### config.mk
export PLATFORM = asap7
export DESIGN_NAME = fair_rr_response_router
export DESIGN_NICKNAME = d
export VERILOG_FILES = /design/src/rtl/fair_rr_response_router.sv
export SDC_FILE = /design/constraint.sdc
export NUM_CORES = 1
export LEC_CHECK = 0
export BUFFER_PORTS_ARGS = -buffer_cell BUFx4_ASAP7_75t_R
export CORE_MARGIN = 1
export CORE_UTILIZATION = 50
export CORNER = BC
export CTS_CLUSTER_SIZE = 28
export DETAILED_ROUTE_END_ITERATION = 8
export HOLD_SLACK_MARGIN = 10.0
export PLACE_DENSITY = 0.72
export SLEW_MARGIN = 0
export SYNTH_ARGS = -nofsm -noshare
export SYNTH_HDL_FRONTEND = slang
export SYNTH_SLANG_ARGS = --single-unit
### constraint.sdc
# times in ps, capacitances in fF
create_clock -name clk_i -period 630 [get_ports clk_i]
set_input_delay 126 -clock clk_i [delete_from_list [all_inputs] [get_ports clk_i]]
set_output_delay 126 -clock clk_i [all_outputs]
set_load 0.5 [all_outputs]
### src/rtl/fair_rr_response_router.sv
// fair_rr_response_router: in-order index FIFO steering response bursts to the issuing requester (push side: push_i/push_idx_i/full_o/empty_o/outstanding_o; rsp in: rsp_valid_i/rsp_data_i/rsp_last_i/rsp_ready_o; rsp out: rsp_valid_o/rsp_data_o/rsp_last_o/rsp_ready_i; unexpected_o sticky)
module fair_rr_response_router #(
  parameter int unsigned NumOut = 4,
  parameter int unsigned Depth = 8,
  parameter type DataType = logic,
  localparam int unsigned IdxWidth = $clog2(NumOut),
  localparam int unsigned CntWidth = $clog2(Depth + 1),
  localparam int unsigned PtrWidth = Depth > 1 ? $clog2(Depth) : 1
) (
  input  logic                clk_i,
  input  logic                rst_ni,
  input  logic                flush_i,
  input  logic                push_i,
  input  logic [IdxWidth-1:0] push_idx_i,
  output logic                full_o,
  output logic                empty_o,
  output logic [CntWidth-1:0] outstanding_o,
  input  logic                rsp_valid_i,
  input  DataType             rsp_data_i,
  input  logic                rsp_last_i,
  output logic                rsp_ready_o,
  output logic [NumOut-1:0]   rsp_valid_o,
  output DataType             rsp_data_o,
  output logic                rsp_last_o,
  input  logic [NumOut-1:0]   rsp_ready_i,
  output logic                unexpected_o
);
  if (NumOut < 2 || Depth < 1) begin : g_bad_params
    $error("fair_rr_response_router: NumOut must be >= 2 and Depth >= 1");
  end
  logic [IdxWidth-1:0] mem [Depth];
  logic [PtrWidth-1:0] wr_ptr, rd_ptr;
  logic [CntWidth-1:0] count;
  logic                out_valid_q, out_last_q;
  logic [IdxWidth-1:0] out_idx_q;
  DataType             out_data_q;
  logic                push_ok, accept, pop, stage_free;
  always_comb begin
    full_o        = count == CntWidth'(Depth);
    empty_o       = count == '0;
    outstanding_o = count;
    stage_free    = !out_valid_q || rsp_ready_i[out_idx_q];
    rsp_ready_o   = !empty_o && stage_free;
    push_ok       = push_i && !full_o;
    accept        = rsp_valid_i && rsp_ready_o;
    pop           = accept && rsp_last_i;
    rsp_valid_o   = out_valid_q ? {{(NumOut-1){1'b0}}, 1'b1} << out_idx_q : '0;
    rsp_data_o    = out_data_q;
    rsp_last_o    = out_last_q;
  end
  always_ff @(posedge clk_i) begin
    if (push_ok && !flush_i) mem[wr_ptr] <= push_idx_i;
  end
  always_ff @(posedge clk_i or negedge rst_ni) begin
    if (!rst_ni) begin
      wr_ptr       <= '0;
      rd_ptr       <= '0;
      count        <= '0;
      out_valid_q  <= 1'b0;
      out_idx_q    <= '0;
      out_data_q   <= '0;
      out_last_q   <= 1'b0;
      unexpected_o <= 1'b0;
    end else if (flush_i) begin
      wr_ptr       <= '0;
      rd_ptr       <= '0;
      count        <= '0;
      out_valid_q  <= 1'b0;
      out_idx_q    <= '0;
      out_data_q   <= '0;
      out_last_q   <= 1'b0;
      unexpected_o <= 1'b0;
    end else begin
      if (push_ok) wr_ptr <= wr_ptr == PtrWidth'(Depth - 1) ? '0 : wr_ptr + 1'b1;
      if (pop) rd_ptr <= rd_ptr == PtrWidth'(Depth - 1) ? '0 : rd_ptr + 1'b1;
      count <= count + CntWidth'(push_ok) - CntWidth'(pop);
      if (rsp_valid_i && empty_o) unexpected_o <= 1'b1;
      if (accept) begin
        out_valid_q <= 1'b1;
        out_idx_q   <= mem[rd_ptr];
        out_data_q  <= rsp_data_i;
        out_last_q  <= rsp_last_i;
      end else if (out_valid_q && rsp_ready_i[out_idx_q]) begin
        out_valid_q <= 1'b0;
      end
    end
  end
endmodule

Word-level counts from Yosys, hierarchy flattened
Memories as Yosys holds them, arrays and structs flattened.
Cells that the tools add are included.

word-level totals
  register bits after elaboration = 16
  latch bits = 0
  bits in writable memories = 16
  memory bits (read-only) = 0
  bits of input ports = 13
  output and inout port bits = 14
  memories = 1

cells by class
  add/sub/neg operators = 4
  $mul = 0
  divide/modulo/power cells = 0
  order comparisons = 1
  eq/ne operators = 3
  shift operators = 1
  mux-type cells = 23
  bitwise operators = 0
  reductions and logical operators = 18

memories
  memory  depth  width  read ports  clocked after Yosys merged registers in  write ports  RTL line  source
  mem     8      2      1           0                                        1            31        logic [IdxWidth-1:0] mem [Depth];

operator list
  cell                                                                  number
  3-bit 2-to-1 mux                                                      6
  1-bit 2-to-1 mux                                                      12
  4-bit 2-to-1 mux                                                      2
  2-bit nonzero test                                                    4
  1-bit logical AND                                                     7
  3-bit by 1-bit adder with 3-bit output, second input constant         2
  3-bit == test, second input constant                                  2
  4-bit by 1-bit adder with 4-bit output                                1
  4-bit == test, second input constant                                  1
  1-bit zero test                                                       4
  4-bit zero test                                                       1
  2-bit 2-to-1 mux                                                      2
  1-bit by 2-bit << shifter with 4-bit output, first input constant     1
  4-bit by 1-bit subtractor with 4-bit output                           1
  2-bit by 3-bit < comparator with 1-bit output, second input constant  1
  3-bit nonzero test                                                    1
  1-bit binary-select mux with 2-bit select                             1
  1-bit logical OR                                                      1

Longest topological paths before layout
Gate-level depths: netlist of the first run.

  depth after elaboration = 8
  mapped depth = 11

Worst setup path after synthesis of the first run
No wires, ideal clock.

  path kind = input to register
  start point = input port rsp_ready_i[1]
  end point = register count[2], in the netlist outstanding_o[2]
  library setup time = 14.6 ps
  arrival = 319.8 ps
  required time = 615.4 ps
  slack = 295.5 ps
  cell stages on the path = 10
  path buffers = 0
  cell sequence = OR2x2 -> OAI21x1 -> AOI211x1 -> AND2x4 -> NAND2x2 -> AOI21x1 -> FAx1 -> XNOR2x2 -> XNOR2x2 -> AND2x2

on the way
  longest elaborated chain between the ends = 8

RTL lines
  element                                      RTL line  source
  from (decl)                                  25        input logic [NumOut-1:0] rsp_ready_i,
  1-bit binary-select mux with 2-bit select    42        stage_free = !out_valid_q || rsp_ready_i[out_idx_q];
  1-bit 2-to-1 mux (not written as such)       42
  1-bit logical OR                             42
  1-bit logical AND                            43        rsp_ready_o = !empty_o && stage_free;
  net rsp_ready_o                              21        output logic rsp_ready_o,
  1-bit logical AND                            45        accept = rsp_valid_i && rsp_ready_o;
  1-bit logical AND                            46        pop = accept && rsp_last_i;
  4-bit by 1-bit subtractor with 4-bit output  76        count <= count + CntWidth'(push_ok) - CntWidth'(pop);
  4-bit 2-to-1 mux                             64        end else if (flush_i) begin
  to (signal assigned)                         76
  to (decl)                                    33        logic [CntWidth-1:0] count;

The timed path passes the listed nets, and every way through them passes these cells. The select of a mux whose other input is x is not followed.
A chain may end at the register's enable or synchronous reset.

Worst setup path after layout of the first run
  start point = input port rsp_ready_i[1]
  end point = output port rsp_ready_o

on the way
  longest elaborated chain between the ends = 4

RTL lines
  element                                    RTL line
  1-bit binary-select mux with 2-bit select  42
  1-bit 2-to-1 mux (not written as such)     42
  1-bit logical OR                           42
  1-bit logical AND                          43
  to (decl)                                  21

No other way between the ends. The select of a mux whose other input is x is not followed.

==> flow_summary.toml, run 1 <==
[finish]
final_net_count = 258
finish.utilization_pct = 61.9
fill_cells = 292
drive_gt1_share_pct = 35.5
diodes = 0
syn2layout_area_growth_pct = 19.0

[timing]
fin_crit_ps = 367
slew_headroom_pct = 63.8
worst_slack_ps = 263
final-hold-violation-count = 0
finalSetupTns_ps = 0
rsz0062_at_grt = "false"
finClkSkew_ps = 3.35
worstMarginPinSlew_ps = 116
setup_viol = 0
fmax_ghz = 2.73
whs_ps = 45.8
min_period_over_period_pct = 58.2
drv_slew = 0

[synth]
ys.flop_type = "DFFHQNx1"
yosysUniqueCellTypes = 28
ys_seq_area_share_pct = 40.9
synth-seq-cells = 32
synth_cells = 201
synth_area_um2 = 26.2
async_flop_share_pct = 50.0
ys_warn_count = 1
syn_area_per_cell_um2 = 0.130

[clock_tree]
cts_buffers = 5
postCtsResizedCells = 0
clockRootBuffer = "BUFx2"
cts_hold_buf = 0
cts_setup_buffers = 0
cts_num_sinks = 32
cts_tree = "done"
clockBufferDepth = 2
path_clk_slew_ps = 24
htreeDepth = 2
clock_latency_ps = 38

[route]
via_count = 1826
drt-total-wl_um = 466
via_per_inst = 6.15
drtIter0Drc = 29
drt-wirelength-per-cell_um = 1.57
drc = 0
drtAntennaViolNets = 0
firstDrtPassIters = 4

[place]
port_buffers = 26
pre_cts_ws_ps = 263
gp_congestion = 0.540
post-dp-hpwl_um = 348

[setup_path]
end_kind = "primary output"
arrival_ps = 241
slowest_delay_ps = 39
reg2reg_depth = 10
cp-startpoint = "rsp_ready_i[1]"
crit_path_cell_trace = "BUFx4 -> OR2x2 -> OAI21x1 -> AOI211x1 -> BUFx4"
cp_slowest_cell = "AOI211x1"
r2r-end = "outstanding_o[2]$_DFF_PN0_"
r2r_slack_ps = 341
startpoint_type = "input pin"
worst-setup-path-type = "in2out"
critical_path_peak_fanout = 6
cp-endpoint = "rsp_ready_o"
timing.rr.start = "outstanding_o[2]$_DFF_PN0_"
cp.required_ps = 504
cp_common_cell = "BUFx4"

[die]
initial_utilization_pct = 52.0
fp.dieH_um = 9.24
core_area_um2 = 50.4
rows = 26
die_w_um = 9.24
dieArea_um2 = 85.4
io_pins = 27

[outcome]
status = "completed"

[global_route]
grt_max_degree = 20
grt_overflow = 0
grt_use_total_pct = 7.03
grt_pass1_vias = 1682
grt_pass1_wl_um = 770

[flow_run]
max_cap_viol_count = 0

[min_path]
hp-class = "reg2reg"
min_from = "mem[5][1]$_DFFE_PP_"

[power_and_ir_drop]
leakagePower_nw = 17.8
peakVddDrop_mv = 1.56
powerDensity_nw_per_um2 = 10200
cell usage in the layout (no fill, tap or decap), types with 12 or more instances in the layout:
cell type | Yosys | layout
OA21x2 | 14 | 14
NAND2x1 | 24 | 24
OA211x2 | 13 | 13
DFFASRHQNx1 | 16 | 16
INVx1 | 28 | 28
DFFHQNx1 | 16 | 16
AO21x1 | 18 | 18
TIEHIx1 | 1 | 16
BUFx4 | 0 | 26
OR3x1 | 12 | 12
registers in the layout (all words and copies together) (netlist names):
name           flops
rd_ptr             3
wr_ptr             3
mem               16
out_valid_q        1
rsp_data_o         1
unexpected_o       1
out_idx_q          2
rsp_last_o         1
outstanding_o      4
Yosys cell counts (3+ instances only):
cell type | instances | area share, %
NAND2x2 | 3 | 1.7
DFFASRHQNx1 | 16 | 23
OR3x1 | 12 | 4.0
AO21x1 | 18 | 6.0
AND3x1 | 3 | 1.0
OA211x2 | 13 | 5.8
BUFx2 | 4 | 1.1
NOR2x1 | 10 | 3.3
NAND2x1 | 24 | 8.0
AND2x2 | 9 | 3.0
DFFHQNx1 | 16 | 18
XNOR2x2 | 4 | 2.4
AND4x1 | 3 | 1.2
OA21x2 | 14 | 5.4
AOI21x1 | 3 | 1.3
INVx1 | 28 | 4.7
OR5x1 | 3 | 1.3
AND2x4 | 3 | 1.7
OR2x2 | 3 | 1.0
per-stage QoR:
| stage | cells | power [mW] | instance area (um^2) |
|---|---|---|---|
| global placement | 289 | 0.277 | 30.6 |
| detailed placement | 289 | 0.278 | 30.6 |
| global route | 297 | 0.329 | 31.2 |
| floorplan | 216 | 0.244 | 26.9 |
| finish | 297 | 0.317 | 31.2 |
| CTS | 297 | 0.319 | 31.2 |
how the worst min path moves through the flow:
stage                     endpoint  slack [ps]  depth (start not counted)
3_5_place_dp   mem[5][0]$_DFFE_PP_          45                          2
4_1_cts        mem[5][1]$_DFFE_PP_          46                          2
3_3_place_gp   mem[7][0]$_DFFE_PP_          45                          2
6_report       mem[5][1]$_DFFE_PP_          46                          2
5_1_grt        mem[5][1]$_DFFE_PP_          47                          2
2_1_floorplan  mem[3][0]$_DFFE_PP_          44                          2
layout make-up:
cell class	instances	area (um^2)	share of cell area (%)
Timing Repair Buffer	26	2.65	8.50
Inverter	28	1.22	3.93
Tap cell	52	1.52	4.86
Tie cell	16	0.700	2.24
Sequential cell	32	10.7	34.4
Clock buffer	6	0.437	1.40
Clock inverter	2	0.146	0.467
Multi-Input combinational cell	135	13.8	44.2
layer usage:
metal | wire, um | part of all wire, % | vias to the layer above | global-route usage [%]
M1 | - | - | 739 | -
M2 | 189 | 41 | 971 | 15.8
M3 | 222 | 48 | 89 | 13.5
M4 | 34 | 7.3 | 27 | 2.50
M5 | 20 | 4.3 | 0 | 2.51
M6 | 0 | 0 | 0 | 0
M7 | 0 | 0 | - | 0
worst max-delay path: cells and delay by family:
kind | cells | cell delay, ps
compound gates | 2 | 47
buf+inv | 2 | 50
simple gates | 1 | 17
cell families (layout without fill, tap and decap cells):
| logic type | Yosys count | after routing | share of synthesized area (%) |
|---|---|---|---|
| other cells | 1 | 16 | 0.167 |
| simple gates | 77 | 77 | 27.7 |
| xor+xnor | 5 | 5 | 3.06 |
| fa+ha+maj | 1 | 1 | 0.778 |
| flops | 32 | 32 | 40.9 |
| compound gates | 52 | 52 | 21.0 |
| buf+inv | 33 | 62 | 6.34 |
where the power goes:
group | leakage, nW | total (mW) | internal (mW) | switching [mW]
clock | 0.359 | 0.0420 | 0.0144 | 0.0276
sequential | 3.89 | 0.126 | 0.100 | 0.0254
combinational | 13.6 | 0.149 | 0.0877 | 0.0618
(Power assumes the default switching activity.)
==> inputs of run 2 (changes only) <==
--- a/config.mk
+++ b/config.mk
@@ -12,7 +12,7 @@
 export CTS_CLUSTER_SIZE = 28
 export DETAILED_ROUTE_END_ITERATION = 8
 export HOLD_SLACK_MARGIN = 10.0
-export PLACE_DENSITY = 0.72
+export PLACE_DENSITY = 0.75
 export SLEW_MARGIN = 0
 export SYNTH_ARGS = -nofsm -noshare
 export SYNTH_HDL_FRONTEND = slang
==> constraint.sdc (replaced) <==
# times in ps, capacitances in fF
create_clock -name clk_i -period 320 [get_ports clk_i]
set_input_delay 64 -clock clk_i [delete_from_list [all_inputs] [get_ports clk_i]]
set_output_delay 64 -clock clk_i [all_outputs]
set_load 0.5 [all_outputs]
==> flow_summary.toml, run 2 (synthesis gave the netlist of run 1 again) <==
[route]
wl_m3_um = 226
firstDrtPassIters = 3
drt-total-wl_um = 464
dr_wl_m4_um = 36
drc = 0
drtIter0Drc = 79
via_count = 1856
via_per_inst = 6.21
drt-wirelength-per-cell_um = 1.55
drtAntennaViolNets = 0
wl_m2_um = 179

[finish]
drive_gt1_share_pct = 36.0
finish.utilization_pct = 62.3
final_net_count = 260
mostFrequentLayoutCell = "INVx1"
fin_area_um2 = 31.4
largest_register_ffs = 16
syn2layout_area_growth_pct = 19.7
layout_common_cells = "INVx1, BUFx4, NAND2x1"
diodes = 0
largest_register = "mem"

[setup_path]
cp-startpoint = "outstanding_o[1]$_DFF_PN0_"
timing.rr.start = "outstanding_o[1]$_DFF_PN0_"
end_kind = "primary output"
startpoint_type = "register"
cp_num_buf_inv = 2
cp.required_ps = 256
cp_slowest_cell = "DFFASRHQNx1"
critical_path_peak_fanout = 5
arrival_ps = 204
path_delay_family = "flip-flops"
crit_path_cell_trace = "AND3x2 -> AND2x4 -> AOI211x1 -> BUFx3 -> BUFx4"
worst-setup-path-type = "reg2out"
slowest_delay_ps = 58

[global_route]
grt_max_degree = 20
grt_pass1_vias = 1633
grt_use_total_pct = 6.99
grt_pass1_wl_um = 756
grt_overflow = 0

[clock_tree]
postCtsResizedCells = 0
cts_setup_buffers = 0
clockBufferDepth = 2
cts_buffers = 5
clockRootBuffer = "BUFx2"
cts_num_sinks = 32
clock_latency_ps = 38
htreeDepth = 2
cts_tree = "done"
path_clk_slew_ps = 24
cts_hold_buf = 0

[timing]
setup_viol = 0
rsz0062_at_grt = "false"
slew_headroom_pct = 63.8
final-hold-violation-count = 0
drv_slew = 0
finClkSkew_ps = 3.78
whs_ps = 25.8
finalSetupTns_ps = 0
fin_crit_ps = 268
worstMarginPinSlew_ps = 116
min_period_over_period_pct = 83.6
fmax_ghz = 3.74

[die]
rows = 26
dieArea_um2 = 85.4
io_pins = 27
core_area_um2 = 50.4
die_w_um = 9.24
fp.dieH_um = 9.24
initial_utilization_pct = 52.0

[place]
post-dp-hpwl_um = 353
gp_congestion = 0.533
port_buffers = 26
dpl_cell_area_um2 = 30.8

[min_path]
hp-class = "in2async"

[power_and_ir_drop]
leakagePower_nw = 18.0
peakVddDrop_mv = 3.73
powerDensity_nw_per_um2 = 20200

[outcome]
status = "completed"

[flow_run]
max_cap_viol_count = 0
-- run 2: changes by cell type in the layout (fill, tap and decap cells not counted), sizes merged --
cell	delta
BUF	+2
-- run 2: final cells by class --
cell class,count,area (um^2)
inverter,28,1.22
tap,52,1.52
clock buffer,6,0.467
clock inverter,2,0.146
sequential,32,10.7
multi-input combinational,135,13.8
timing repair buffer,28,2.83
tie,16,0.700
fill,312,19.0
-- run 2: metal layers --
metal  up-vias  global-route usage [%]  part of all wire (%)
M1         743                       -                     -
M2         985                    15.9                    39
M3         103                    13.4                    49
M4          25                    1.84                   7.8
M5           0                    3.16                   4.5
M6           0                       0                     0
M7           -                       0                     0
-- run 2: final timing paths --
check	cells after the start	slack [ps]	end
max	5	52	rsp_ready_o
min	1	26	unexpected_o$_DFFE_PN0P_
max reg2reg	10	54	outstanding_o[2]$_DFF_PN0_
min reg2reg	2	46	mem[4][0]$_DFFE_PP_
max in group asynchronous	1	280	rd_ptr[0]$_DFFE_PN0P_
min in group clk_i	2	42	outstanding_o[1]$_DFF_PN0_
-- run 2: metrics by stage --
step                      instances  worst slack (ps)  total power [mW]
after detailed placement        291              48.2             0.555
after global placement          291              49.7             0.552
after CTS                       299              51.7             0.638
final                           299              52.3             0.634
after global routing            299              45.4             0.658
after floorplan                 216              47.5             0.481
-- run 2: power by group --
part           internal (mW)  switching, mW
combinational          0.179          0.126
clock                 0.0318         0.0537
sequential             0.197         0.0469
==> inputs of run 3 (changes only) <==
==> constraint.sdc (replaced) <==
# times in ps, capacitances in fF
create_clock -name clk_i -period 223 [get_ports clk_i]
set_input_delay 44.6 -clock clk_i [delete_from_list [all_inputs] [get_ports clk_i]]
set_output_delay 44.6 -clock clk_i [all_outputs]
set_load 0.5 [all_outputs]
==> flow_summary.toml, run 3 (synthesis gave the netlist of run 1 again) <==
[route]
via_per_inst = 5.98
drtAntennaViolNets = 0
drt-total-wl_um = 463
via_count = 1931
drt-wirelength-per-cell_um = 1.43
firstDrtPassIters = 3
drc = 0
drtIter0Drc = 23

[finish]
largest_register_ffs = 16
fill_cells = 295
fin_area_um2 = 33.6
diodes = 0
finish.utilization_pct = 66.7
largest_register = "mem"
mostFrequentLayoutCell = "INVx1"
drive_gt1_share_pct = 42.1
layout_common_cells = "INVx1, BUFx4, NAND2x1, BUFx3, AO21x1"
final_net_count = 284
syn2layout_area_growth_pct = 28.2

[place]
post-dp-hpwl_um = 363
port_buffers = 26
dpl_cell_area_um2 = 32.7
gp_congestion = 0.509

[timing]
setup_viol = 2
fmax_ghz = 4.09
drv_slew = 0
worst_slack_ps = -21.2
min_period_over_period_pct = 110
final-hold-violation-count = 0
fin_crit_ps = 244
finClkSkew_ps = 3.08
rsz0062_at_grt = "true"
whs_ps = 18.6
finalSetupTns_ps = -33.0
worstMarginPinSlew_ps = 44.5
slew_headroom_pct = 86.1

[setup_path]
cp_slowest_cell = "DFFASRHQNx1"
cp_num_buf_inv = 1
timing.rr.start = "out_idx_q[0]$_DFFE_PN0P_"
cp.depth = 11
worst-setup-path-type = "reg2reg"
cp-startpoint = "out_idx_q[0]$_DFFE_PN0P_"
end_kind = "register"
reg2reg_depth = 11
cp-endpoint = "outstanding_o[2]$_DFF_PN0_"
slowest_delay_ps = 55
path_delay_family = "simple AND/OR/NAND/NOR gates"
startpoint_type = "register"
r2r_slack_ps = -21
critical_path_peak_fanout = 5
crit_path_cell_trace = "OR2x2 -> OAI21x1 -> AOI211x1 -> BUFx6f -> AND2x4 -> NAND2x2 -> AOI21x1 -> FAx1 -> XNOR2x2 -> XNOR2x2 -> AND2x2"
r2r-end = "outstanding_o[2]$_DFF_PN0_"
cp.required_ps = 250
cp_common_cell = "XNOR2x2"
arrival_ps = 271

[power_and_ir_drop]
total_power_mw = 1.00
peakVddDrop_mv = 5.32
leakagePower_nw = 20.5
powerDensity_nw_per_um2 = 29800

[clock_tree]
cts_num_sinks = 32
htreeDepth = 2
clock_latency_ps = 38
cts_buffers = 5
clockRootBuffer = "BUFx2"
clockBufferDepth = 2
path_clk_slew_ps = 23
cts_tree = "done"

[die]
fp.dieH_um = 9.24
rows = 26
dieArea_um2 = 85.4
die_w_um = 9.24
core_area_um2 = 50.4
initial_utilization_pct = 52.0
io_pins = 27

[flow_run]
max_cap_viol_count = 0

[global_route]
grt_pass1_wl_um = 770
grt_overflow = 0
grt_use_total_pct = 7.02
grt_max_degree = 20
grt_pass1_vias = 1778

[outcome]
status = "complete, but fails checks"
violations = "setup timing"

[min_path]
hp-class = "in2async"
run 3: per-stage QoR:
| stage | worst slack (ps) | instances |
|---|---|---|
| after CTS | -22.7 | 323 |
| after detailed placement | -29.8 | 311 |
| after global placement | -28.1 | 311 |
| after floorplan | -40.3 | 216 |
| final | -21.2 | 323 |
| after global routing | -28.2 | 323 |
run 3: final cells by class:
cell class              instances  area [um^2]  share of cell area [%]
clock buffers                   6        0.437                    1.30
clock inverters                 2        0.146                   0.433
inverters                      28         1.22                    3.64
multi-input cells             135         13.9                    41.4
flip-flops and latches         32         10.7                    31.9
well taps                      52         1.52                    4.51
tie cells                      16        0.700                    2.08
repair buffers                 52         4.97                    14.8
run 3: timing repair:
action,4_1_cts,5_1_grt
endpoints found under the hold margin,16,0
endpoints found under the setup margin,8,8
gates resized for setup,1,0
pin swaps,8,4
setup buffers,3,0
hold buffers,1,0
run 3: where the power goes:
part | total [mW] | internal, mW | switching (mW) | leakage [nW]
Combinational | 0.554 | 0.333 | 0.221 | 16.2
Clock | 0.116 | 0.0407 | 0.0757 | 0.359
Sequential | 0.331 | 0.283 | 0.0479 | 3.89
run 3: layer usage:
| metal | up-vias | routed length, um | track usage (%) |
|---|---|---|---|
| M7 | - | 0 | 0 |
| M4 | 24 | 38 | 1.79 |
| M2 | 1022 | 184 | 16.3 |
| M5 | 0 | 22 | 3.45 |
| M1 | 791 | - | - |
| M3 | 94 | 217 | 13.0 |
| M6 | 0 | 0 | 0 |
run 3: worst min-delay path by stage:
stage / startpoint / endpoint / slack [ps]
final: rst_ni / rsp_data_o$_DFFE_PN0P_ / 19
after global routing: rst_ni / outstanding_o[3]$_DFF_PN0_ / 18
after CTS: rst_ni / unexpected_o$_DFFE_PN0P_ / 18
after detailed placement: mem[5][0]$_DFFE_PP_ / mem[5][0]$_DFFE_PP_ / 45
after global placement: mem[5][0]$_DFFE_PP_ / mem[5][0]$_DFFE_PP_ / 45
after floorplan: rst_ni / out_idx_q[0]$_DFFE_PN0P_ / 28
run 3: worst register-to-register path, stage delays in order, from the launching register on:
cell and delay [ps]:
DFFASRHQNx1 55, OR2x2 22, OAI21x1 7, AOI211x1 17, BUFx6f 18, AND2x4 15
NAND2x2 10, AOI21x1 10, FAx1 18, XNOR2x2 28, XNOR2x2 20, AND2x2 14
